==> config.mk <==
export PLATFORM = ihp-sg13g2
export DESIGN_NAME = aoi_exp_pipe
export DESIGN_NICKNAME = d
export VERILOG_FILES = /design/src/rtl/aoi_exp_pipe.sv
export SDC_FILE = /design/constraint.sdc
export NUM_CORES = 1
export LEC_CHECK = 0
export ABC_AREA = 1
export BUFFER_PORTS_ARGS = -buffer_cell sg13g2_buf_2
export CAP_MARGIN = 15
export CORE_AREA = 22 22 85 88
export DETAILED_ROUTE_END_ITERATION = 7
export DIE_AREA = 0 0 107 110
export GPL_TIMING_DRIVEN = 0
export PLACE_DENSITY_LB_ADDON = 0.08
export SLEW_MARGIN = 20
export SYNTH_ARGS = -nofsm -noshare
export SYNTH_HDL_FRONTEND = slang
export SYNTH_SLANG_ARGS = --single-unit
==> constraint.sdc <==
create_clock -name CLK -period 0.95 [get_ports CLK]
set_input_delay 0.0475 -clock CLK [delete_from_list [all_inputs] [get_ports CLK]]
set_output_delay 0.0475 -clock CLK [all_outputs]
set_load 0.01 [all_outputs]
==> src/rtl/aoi_exp_pipe.sv <==
// Pipelined AND-OR-INVERT gate with expander chaining, a term-enable mask and a low-Y counter.
// Latency: 2 register stages (accept edge -> stage 1, next edge -> outputs), 1 result per cycle.
// Backpressure: outputs hold while OUT_VALID & ~OUT_READY; IN_READY drops only when both stages are full.
//
// Ports:
//   CLK, RST                   clock and synchronous active-high reset
//   IN_VALID/IN_READY          input handshake for TERM_IN, EXP_X, EXP_XBAR
//   TERM_IN                    NUM_TERMS packed AND terms, TERM_WIDTH bits each
//   EXP_X/EXP_XBAR             expander pair from an upstream gate
//   CFG_WE/CFG_MASK            term-enable mask load
//   COUNT_CLR                  clears HIT_COUNT
//   OUT_VALID/OUT_READY        output handshake for Y, X_OUT, XBAR_OUT
//   HIT_COUNT                  saturating count of delivered results with Y == 0
module aoi_exp_pipe #(
  parameter int NUM_TERMS  = 4,
  parameter int TERM_WIDTH = 2,
  parameter int CNT_WIDTH  = 8
) (
  input  logic                            CLK,
  input  logic                            RST,
  input  logic                            IN_VALID,
  output logic                            IN_READY,
  input  logic [NUM_TERMS*TERM_WIDTH-1:0] TERM_IN,
  input  logic                            EXP_X,
  input  logic                            EXP_XBAR,
  input  logic                            CFG_WE,
  input  logic [NUM_TERMS-1:0]            CFG_MASK,
  input  logic                            COUNT_CLR,
  output logic                            OUT_VALID,
  input  logic                            OUT_READY,
  output logic                            Y,
  output logic                            X_OUT,
  output logic                            XBAR_OUT,
  output logic [CNT_WIDTH-1:0]            HIT_COUNT
);

  logic [NUM_TERMS-1:0] mask;
  logic [NUM_TERMS-1:0] term_and;

  logic                 s1_valid;
  logic [NUM_TERMS-1:0] s1_term_and;
  logic                 s1_exp_x;
  logic                 s1_exp_xbar;

  logic                 x_q;

  logic                 s2_advance;
  logic                 s1_accept;
  logic                 out_xfer;
  logic                 count_sat;

  // Stage 2 is free to load whenever it is empty or being drained this cycle.
  assign s2_advance = ~OUT_VALID | OUT_READY;
  assign IN_READY   = ~s1_valid | s2_advance;
  assign s1_accept  = IN_VALID & IN_READY;
  assign out_xfer   = OUT_VALID & OUT_READY;
  assign count_sat  = &HIT_COUNT;

  // Term products use the mask as registered before this edge, so a capture
  // coinciding with CFG_WE still sees the old mask.
  always_comb begin
    term_and = '0;
    for (int t = 0; t < NUM_TERMS; t++) begin
      term_and[t] = (&TERM_IN[t*TERM_WIDTH +: TERM_WIDTH]) & mask[t];
    end
  end

  always_ff @(posedge CLK) begin
    if (RST) begin
      mask <= '1;
    end else if (CFG_WE) begin
      mask <= CFG_MASK;
    end
  end

  // Stage 1: captured term products and expander pair.
  always_ff @(posedge CLK) begin
    if (RST) begin
      s1_valid    <= 1'b0;
      s1_term_and <= '0;
      s1_exp_x    <= 1'b0;
      s1_exp_xbar <= 1'b1;
    end else if (s1_accept) begin
      s1_valid    <= 1'b1;
      s1_term_and <= term_and;
      s1_exp_x    <= IN_VALID ? EXP_X : s1_exp_x;
      s1_exp_xbar <= EXP_XBAR;
    end else if (s2_advance) begin
      s1_valid    <= 1'b0;
    end
  end

  // Stage 2: the OR reduction. Data only updates when a real entry moves in,
  // so the last result stays on the outputs through a bubble.
  always_ff @(posedge CLK) begin
    if (RST) begin
      OUT_VALID <= 1'b0;
      x_q       <= 1'b0;
    end else if (s2_advance) begin
      OUT_VALID <= s1_valid;
      if (s1_valid) begin
        x_q <= (|s1_term_and) | s1_exp_x | ~s1_exp_xbar;
      end
    end
  end

  assign X_OUT    = x_q;
  assign Y        = ~x_q;
  assign XBAR_OUT = ~x_q;

  // Counts delivered low-Y results; clear beats increment, no wrap at the top.
  always_ff @(posedge CLK) begin
    if (RST) begin
      HIT_COUNT <= '0;
    end else if (COUNT_CLR) begin
      HIT_COUNT <= '0;
    end else if (out_xfer & ~Y & ~count_sat) begin
      HIT_COUNT <= HIT_COUNT + CNT_WIDTH'(1);
    end
  end

endmodule

==> results of run 1 <==
metrics by stage:
step	power [W]	setup WS [ns]	std cells	utilization (%)	TNS [ns]
6_report	0.001649	-0.03119	198	63.99	-0.07905
2_1_floorplan	0.001298	0.04569	143	-	0
3_5_place_dp	0.001353	-0.1831	178	58.33	-1.181
4_1_cts	0.001654	-0.02386	193	62.01	-0.08549
3_3_place_gp	0.001346	0.007339	174	57.61	0
5_1_grt	0.001706	-0.1106	198	63.99	-0.7472
Yosys cell counts, drive strengths merged:
| library cell | number |
|---|---|
| a21oi | 21 |
| and3 | 4 |
| buf | 4 |
| dfrbpq | 21 |
| inv | 21 |
| nand2 | 14 |
| nand2b | 1 |
| nand3 | 10 |
| nand4 | 2 |
| nor2 | 7 |
| nor3 | 2 |
| o21ai | 11 |
| tiehi | 1 |
| xnor2 | 3 |
| xor2 | 1 |
metal layers:
metal   GRT usage (%)  vias up  wire length [um]
Metal5              0        -                 0
Metal4              0        0                22
Metal3          7.611       10              1738
Metal2          11.68      407              2028
Metal1              -      549                 -
final timing paths:
| path | startpoint | end | slack [ns] | cells past startpoint |
|---|---|---|---|---|
| max reg2reg | HIT_COUNT[3] | HIT_COUNT[3] | -0.03 | 8 |
| max | HIT_COUNT[3] | HIT_COUNT[3] | -0.03 | 8 |
| min | TERM_IN[3] | s1_term_and[1] | 0.03 | 3 |
| min reg2reg | mask[1] | mask[1] | 0.30 | 2 |
cell families (layout without fill, tap and decap cells):
group	Yosys count	after routing	synth area share [%]
DFF	21	21	54.10
and+or+nand+nor	40	40	19.18
other	1	21	0.3817
xor gates and xnor gates	4	4	3.053
buffers and inverters	25	80	8.015
AOI/OAI and AO/OA	32	32	15.27
placed cells by master, fill, tap and decap left out, drive strengths merged:
master / instances
inv: 24
nand2b: 1
nand2: 14
xnor2: 3
xor2: 1
and3: 4
buf: 55
a21oi: 21
o21ai: 11
nand3: 10
dfrbpq: 21
dlygate4sd3: 1
tiehi: 21
nor2: 7
nand4: 2
nor3: 2
power by group through the flow:
stage / combinational (W) / clock (W) / sequential (W)
3_3_place_gp: 0.000104 / 0 / 0.00124
5_1_grt: 0.000131 / 0.000353 / 0.00122
2_1_floorplan: 0.0000575 / 0 / 0.00124
3_5_place_dp: 0.000109 / 0 / 0.00124
6_report: 0.000115 / 0.000310 / 0.00122
4_1_cts: 0.000113 / 0.000319 / 0.00122
flip-flops by register name, summed over array words and instances (netlist names):
| name | count |
|---|---|
| s1_valid | 1 |
| X_OUT | 1 |
| OUT_VALID | 1 |
| HIT_COUNT | 8 |
| s1_exp_xbar | 1 |
| s1_exp_x | 1 |
| s1_term_and | 4 |
| mask | 4 |
worst min-delay path, cell delays in order:
cell,delay [ns]
buf_2,0.06
nand3_1,0.04
a21oi_1,0.05
area by class of cell:
class	count	area (um2)	share of cell area, %
Multi-Input combinational cell	76	743.9	28.77
Buffer	4	38.10	1.474
Inverter	21	121.6	4.702
Sequential cell	21	1040	40.21
Clock inverter	3	16.33	0.6316
Tie cell	21	152.4	5.895
Clock buffer	5	45.36	1.754
Timing Repair Buffer	47	428.2	16.56
timing repair:
item | in CTS | in global routing
endpoints found under the hold margin | 1 | 0
hold buffers | 1 | 0
gates resized for setup | 9 | 14
pin swaps | 3 | 8
endpoints found under the setup margin | 10 | 9
cloned | 0 | 0
setup buffers | 6 | 5
==> results.toml, run 1 <==
[sta]
clock_skew_ns = 0.01001
drv_fanout = 0
setup_viol = 6
whs_ns = 0.03114
rsz0062_at_grt = "yes"
fin_crit_ns = 0.9812
timing.fmax_ghz = 1.019
slew_viol_final = 0
setup_ws_ns = -0.03119
fin_crit_sh_pct = 103.3
hold_violations = 0
maxSlewHeadroom_pct = 92.06
worst_slew_pin_slew_ns = 0.1991

[run_status]
violations = "negative setup slack"
status = "finished with violations"

[global_route]
antenna_found_initial = 0
grt_pass1_vias = 990
grt_first_pass_wirelength_mm = 5.832
grt-ovfl-total = 0
track_usage_pct = 4.717
grt_max_degree = 9

[yosys]
syn_area_per_cell_um2 = 15.46
ys_warn_count = 1
ys_seq_area_share_pct = 54.10
synth-seq-cells = 21
synth.top_cell.area_share_pct = 54.10
netlist_area_mm2 = 0.001901
synth.distinct_cells = 20
yosysTopAreaCell = "dfrbpq_1"
syn_inst = 123
ys_top_cells_by_area = "dfrbpq_1, a21oi_1, inv_1, o21ai_1, nand3_1"

[setup_path]
start_kind = "register"
crit_fanout = 8
path_cells = "inv_2 > nor3_2 > nand4_1 > buf_4 > buf_8 > nand2_2 > nand2_1 > a21oi_1"
slowest_delay_ns = 0.21
cp_data_required_time_ns = 1.02
cpMaxStageDelayCell = "dfrbpq_2"
cp_num_buf_inv = 3
cp.arrival_ns = 1.06
path_class = "register to register"
cp_top_family = "simple AND/OR/NAND/NOR gates"
end_kind = "register"

[pwr]
power.density_mw_per_mm2 = 637.6
swShare_pct = 16.41
ir_drop_uv = 9087
power.internal_w = 0.001378
p_sw_w = 0.0002705
pwr-share-comb_pct = 7.0
p_leak_nw = 101.0
seq_power_share_pct = 74.2
power_frac_clock_pct = 18.8

[placement]
port_buffers = 31
gp_congestion = 0.5356
post_dp_cell_area_mm2 = 0.002357
hpwl_mm = 2.864

[cts]
insertion_delay_ns = 0.20
clockBufferDepth = 2
cts_root_buffer = "buf_2"
cts_tree = "done"
cts.reportedPaths.clkPinSlew_ns = 0.06
ctsHtreeMaxLevel = 2
cts_sinks = 21
cts_buffers = 5

[floorplan]
initial_utilization_pct = 47.06
design.die.area_mm2 = 0.01177
io_pins = 33
core_mm2 = 0.004041
rows = 17
nWellTaps = 0
die_h_um = 110
die_width_um = 107

[route]
dr.first_iter.drc_count = 42
drtAntennaViolNets = 0
drt-wirelength-per-cell_um = 19.14
drc = 0
vias = 966
wirelength_mm = 3.789
viasPerCell = 4.879
drt_pass1_iterations = 4

[layout]
area_growth_pct = 35.97
drive_gt1_share_pct = 31.82
final_cell_area_mm2 = 0.002586
n_antenna_cell = 0
num-nets-final = 217
nFillCells = 228

[min_path]
hold_path.class = "primary input to register"

[job]
timing.max_cap.violations = 0
Power figures use the tool's default switching activity.
==> inputs of run 2 (changes only) <==
Settings changed: CTS_BUF_LIST set to sg13g2_buf_16.
==> results.toml, run 2 (synthesis gave the netlist of run 1 again) <==
[run_status]
status = "finished with violations"
violations = "negative setup slack"

[pwr]
power.density_mw_per_mm2 = 878.1
ir_drop_uv = 24290
p_leak_nw = 98.39
power_w = 0.002399

[route]
dr.first_iter.drc_count = 21
drt_pass1_iterations = 2
dr.max_layer_used = "Metal4"
drt-wirelength-per-cell_um = 18.65
vias = 932
drc = 0
drtAntennaViolNets = 0
metal3_length_mm = 1.729
route.metal4.wl_um = 1
wirelength_mm = 3.636
wl_metal2_mm = 1.906
viasPerCell = 4.779

[sta]
maxSlewHeadroom_pct = 92.16
fin_crit_sh_pct = 101.9
fin_crit_ns = 0.9684
whs_ns = 0.04731
timing.fmax_ghz = 1.033
slew_viol_final = 0
clock_skew_ns = 0.0008311
rsz0062_at_grt = "yes"
worst_slew_pin_slew_ns = 0.1967
hold_violations = 0
setup_viol = 2
drv_fanout = 0
setup_ws_ns = -0.01841

[layout]
n_antenna_cell = 0
largest_register_ffs = 8
final_util_pct = 67.62
final_cell_area_mm2 = 0.002732
regMostFlops = "HIT_COUNT"
reg.largest.list = "HIT_COUNT x8, mask x4, s1_term_and x4"
area_growth_pct = 43.70
num-nets-final = 214
drive_gt1_share_pct = 30.77
layout_common_cells = "buf_2, inv_1, tiehi"
final_common_cell = "buf_2"

[setup_path]
cpMaxStageDelayCell = "dfrbpq_2"
start_kind = "register"
cp.arrival_ns = 0.97
slowest_delay_ns = 0.21
path_class = "register to register"
path_cells = "inv_4 > nor3_2 > nand4_1 > buf_4 > buf_8 > nand2_2 > nand2_1 > a21oi_1"
cp_num_buf_inv = 3
crit_fanout = 8
cp_top_family = "simple AND/OR/NAND/NOR gates"
end_kind = "register"
cp_data_required_time_ns = 0.95

[floorplan]
rows = 17
io_pins = 33
design.die.area_mm2 = 0.01177
nWellTaps = 0
core_mm2 = 0.004041
initial_utilization_pct = 47.06
die_width_um = 107
die_h_um = 110

[placement]
hpwl_mm = 2.864
post_dp_cell_area_mm2 = 0.002357
gp_congestion = 0.5356
port_buffers = 31

[global_route]
grt_pass1_vias = 983
grt-ovfl-total = 0
antenna_found_initial = 0
grt_max_degree = 9
track_usage_pct = 4.475
grt_first_pass_wirelength_mm = 5.709

[cts]
cts_root_buffer = "buf_16"
cts_tree = "done"
ctsHtreeMaxLevel = 2
ctsHoldBuffers = 0
clockBufferDepth = 2
cts_buffers = 5
cts.reportedPaths.clkPinSlew_ns = 0.02
cts_sinks = 21
insertion_delay_ns = 0.13

[min_path]
hold_path.class = "primary input to register"

[job]
timing.max_cap.violations = 0
## run 2: what timing repair did
item                       4_1_cts  5_1_grt
pin swaps                        4        7
hold endpoints to repair         0        0
setup buffers                    7        2
setup endpoints to repair       10       10
gates resized for setup         12        9
## run 2: path summary, 6_finish.rpt
check / startpoint / endpoint / slack (ns) / cells past startpoint
worst min-delay path: RST / OUT_VALID / 0.05 / 2
worst min register to register: mask[1] / mask[1] / 0.29 / 2
worst max-delay path: HIT_COUNT[2] / HIT_COUNT[3] / -0.02 / 8
worst max register to register: HIT_COUNT[2] / HIT_COUNT[3] / -0.02 / 8
## run 2: stage by stage
| step | setup WS [ns] | TNS, ns | std cells |
|---|---|---|---|
| after floorplan | 0.04569 | 0 | 143 |
| after global placement | 0.007339 | 0 | 174 |
| after detailed placement | -0.1831 | -1.181 | 178 |
| after CTS | 0.005719 | 0 | 193 |
| after global routing | -0.08119 | -0.4939 | 195 |
| final | -0.01841 | -0.02292 | 195 |
## run 2: where the power goes
group	switching, W	total, W	internal, W
clock	0.000278	0.00105	0.000775
combinational	0.0000619	0.000111	0.0000493
sequential	0.0000116	0.00124	0.00122
total	0.000351	0.00240	0.00205
## run 2: cell type report
cell class / count / area [um2]
clock inverter: 3 / 16.33
tie: 21 / 152.4
timing repair buffer: 44 / 402.8
sequential: 21 / 1036
multi-input combinational: 76 / 738.5
buffer: 4 / 38.10
fill: 211 / 1308
inverter: 21 / 121.6
clock buffer: 5 / 226.8
## run 2: routing by layer
layer	global-route usage (%)	vias up
Metal1	-	542
Metal2	10.58	388
Metal3	7.611	2
Metal4	0	0
Metal5	0	-
==> inputs of run 3 (changes only) <==
Settings changed: ABC_AREA 1 to not set, ABC_CLOCK_PERIOD_IN_PS set to 950, PLACE_DENSITY set to 0.8, PLACE_DENSITY_LB_ADDON 0.08 to not set.
==> results.toml, run 3 <==
[yosys]
synth-seq-cells = 21
synth.distinct_cells = 23
synth_common_cells = "dfrbpq_1, a21oi_1, nand2_1, or2_1"
yosysMostFrequentCell = "dfrbpq_1"
netlist_area_mm2 = 0.001785
syn_inst = 98
ys_top_cells_by_area = "dfrbpq_1, a21oi_1, mux2_1, nand2_1, nand4_1"
ys_warn_count = 1
ys_seq_area_share_pct = 57.62
syn_area_per_cell_um2 = 18.22
ys.flop_type = "dfrbpq_1"
synth.top_cell.area_share_pct = 57.62
yosysTopAreaCell = "dfrbpq_1"

[placement]
dp_slack_ns = -0.03300
port_buffers = 32
hpwl_mm = 2.966
gp_congestion = 0.5160

[layout]
nFillCells = 207
reg.largest.list = "HIT_COUNT x8, mask x4, s1_term_and x4"
layout_common_cells = "buf_2, tiehi, dfrbpq_1"
regArea_mm2 = 0.001036
regMostFlops = "HIT_COUNT"
multiInputGateArea_um2 = 713.1
final_util_pct = 63.63
final_common_cell = "buf_2"
drive_gt1_share_pct = 28.99
largest_register_ffs = 8
num-nets-final = 188
n_antenna_cell = 0
area_growth_pct = 44.00

[sta]
maxSlewHeadroom_pct = 93.65
timing.fmax_ghz = 1.068
fin_crit_ns = 0.9362
setup_viol = 0
fin_crit_sh_pct = 98.54
hold_violations = 0
drv_fanout = 0
clock_skew_ns = 0.001705
slew_viol_final = 0
setup_ws_ns = 0.01384
worst_slew_pin_slew_ns = 0.1593

[run_status]
status = "finished clean"

[setup_path]
crit_fanout = 5
cpMostUsedCell = "and4_2"
crit_cells = 4
slowest_delay_ns = 0.21
cp.arrival_ns = 0.95
end_kind = "register"
reg2reg_depth = 4
start_kind = "register"
path_class = "register to register"
cpMaxStageDelayCell = "and4_2"
cp_data_required_time_ns = 0.96
cp_num_buf_inv = 0
cp_top_family = "simple AND/OR/NAND/NOR gates"
path_cells = "and4_2 > and4_2 > and4_1 > nor3_2"

[route]
dr.first_iter.drc_count = 61
drc = 0
drt-wirelength-per-cell_um = 22.69
viasPerCell = 5.195
vias = 878
drt_pass1_iterations = 4
wirelength_mm = 3.834
drtAntennaViolNets = 0

[floorplan]
rows = 17
core_mm2 = 0.004041
die_h_um = 110
nWellTaps = 0
die_width_um = 107
io_pins = 33
design.die.area_mm2 = 0.01177
initial_utilization_pct = 44.19

[min_path]
hold_path_depth = 3
hold_path.class = "primary input to register"

[job]
timing.max_cap.violations = 0

[cts]
ctsHtreeMaxLevel = 2
ctsHoldBuffers = 0
cts_root_buffer = "buf_16"
cts_sinks = 21
cts.reportedPaths.clkPinSlew_ns = 0.02
insertion_delay_ns = 0.13
cts_buffers = 5
cts_tree = "done"
clockBufferDepth = 2

[global_route]
grt_pass1_vias = 865
antenna_found_initial = 0
grt-ovfl-total = 0
grt_first_pass_wirelength_mm = 5.601
grt_max_degree = 9
track_usage_pct = 4.556

[pwr]
power.density_mw_per_mm2 = 934.9
ir_drop_uv = 6010
p_leak_nw = 108.2
==> run 3: cell type report <==
type,count,share of cell area (%)
tie,21,5.928
inverter,5,1.059
timing repair buffer,43,14.40
sequential,21,40.30
clock buffer,5,8.821
clock inverter,3,0.6351
multi-input combinational,68,27.73
buffer,3,1.129
==> run 3: report_power, final <==
| part | switching, W | internal (W) | total, W |
|---|---|---|---|
| sequential | 0.0000115 | 0.00121 | 0.00123 |
| combinational | 0.0000557 | 0.0000593 | 0.000115 |
| clock | 0.000288 | 0.000775 | 0.00106 |
| total | 0.000355 | 0.00205 | 0.00240 |
==> run 3: metal layers <==
metal / wire (um) / GRT usage (%)
Metal2: 2174 / 11.97
Metal3: 1595 / 6.815
Metal5: 0 / 0
Metal4: 65 / 0
==> run 3: timing repair <==
action / CTS / global route
resized for setup: 1 / 7
setup buffers: 1 / 9
pin swaps: 2 / 2
setup endpoints to repair: 2 / 7
==> run 3: kinds of logic (layout without fill, tap and decap cells) <==
logic type / count (synthesis) / in the layout / synth area share, %
other: 1 / 21 / 0.4065
and+or+nand+nor: 44 / 44 / 23.48
AOI/OAI and AO/OA: 19 / 19 / 10.26
buffers and inverters: 8 / 59 / 3.150
muxes: 5 / 5 / 5.081
DFF: 21 / 21 / 57.62
==> run 3: final timing paths <==
check	from	endpoint	slack, ns
hold reg to reg	s1_term_and[2]	s1_term_and[2]	0.29
setup reg to reg	X_OUT	HIT_COUNT[6]	0.01
setup / recovery	X_OUT	HIT_COUNT[6]	0.01
hold / removal	EXP_X	s1_exp_x	0.1
==> run 3: tightest hold or removal path, delay by kind of cell <==
kind / cells / cell delay, ns
buf+inv: 1 / 0.06
compound gates: 1 / 0.05
simple gates: 1 / 0.03
==> run 3: metrics by stage <==
| step | power, W | TNS [ns] | instances | area [um2] | hold slack (ns) |
|---|---|---|---|---|---|
| after global placement | 0.001334 | -0.001592 | 150 | 2223 | 0.2215 |
| after floorplan | 0.001285 | 0 | 118 | 1932 | 0.1508 |
| after CTS | 0.002408 | 0 | 160 | 2482 | 0.09170 |
| after detailed placement | 0.001341 | -0.03817 | 151 | 2230 | 0.2331 |
| final | 0.002404 | 0 | 169 | 2571 | 0.09588 |
| after global routing | 0.002460 | -0.02349 | 169 | 2571 | 0.09473 |
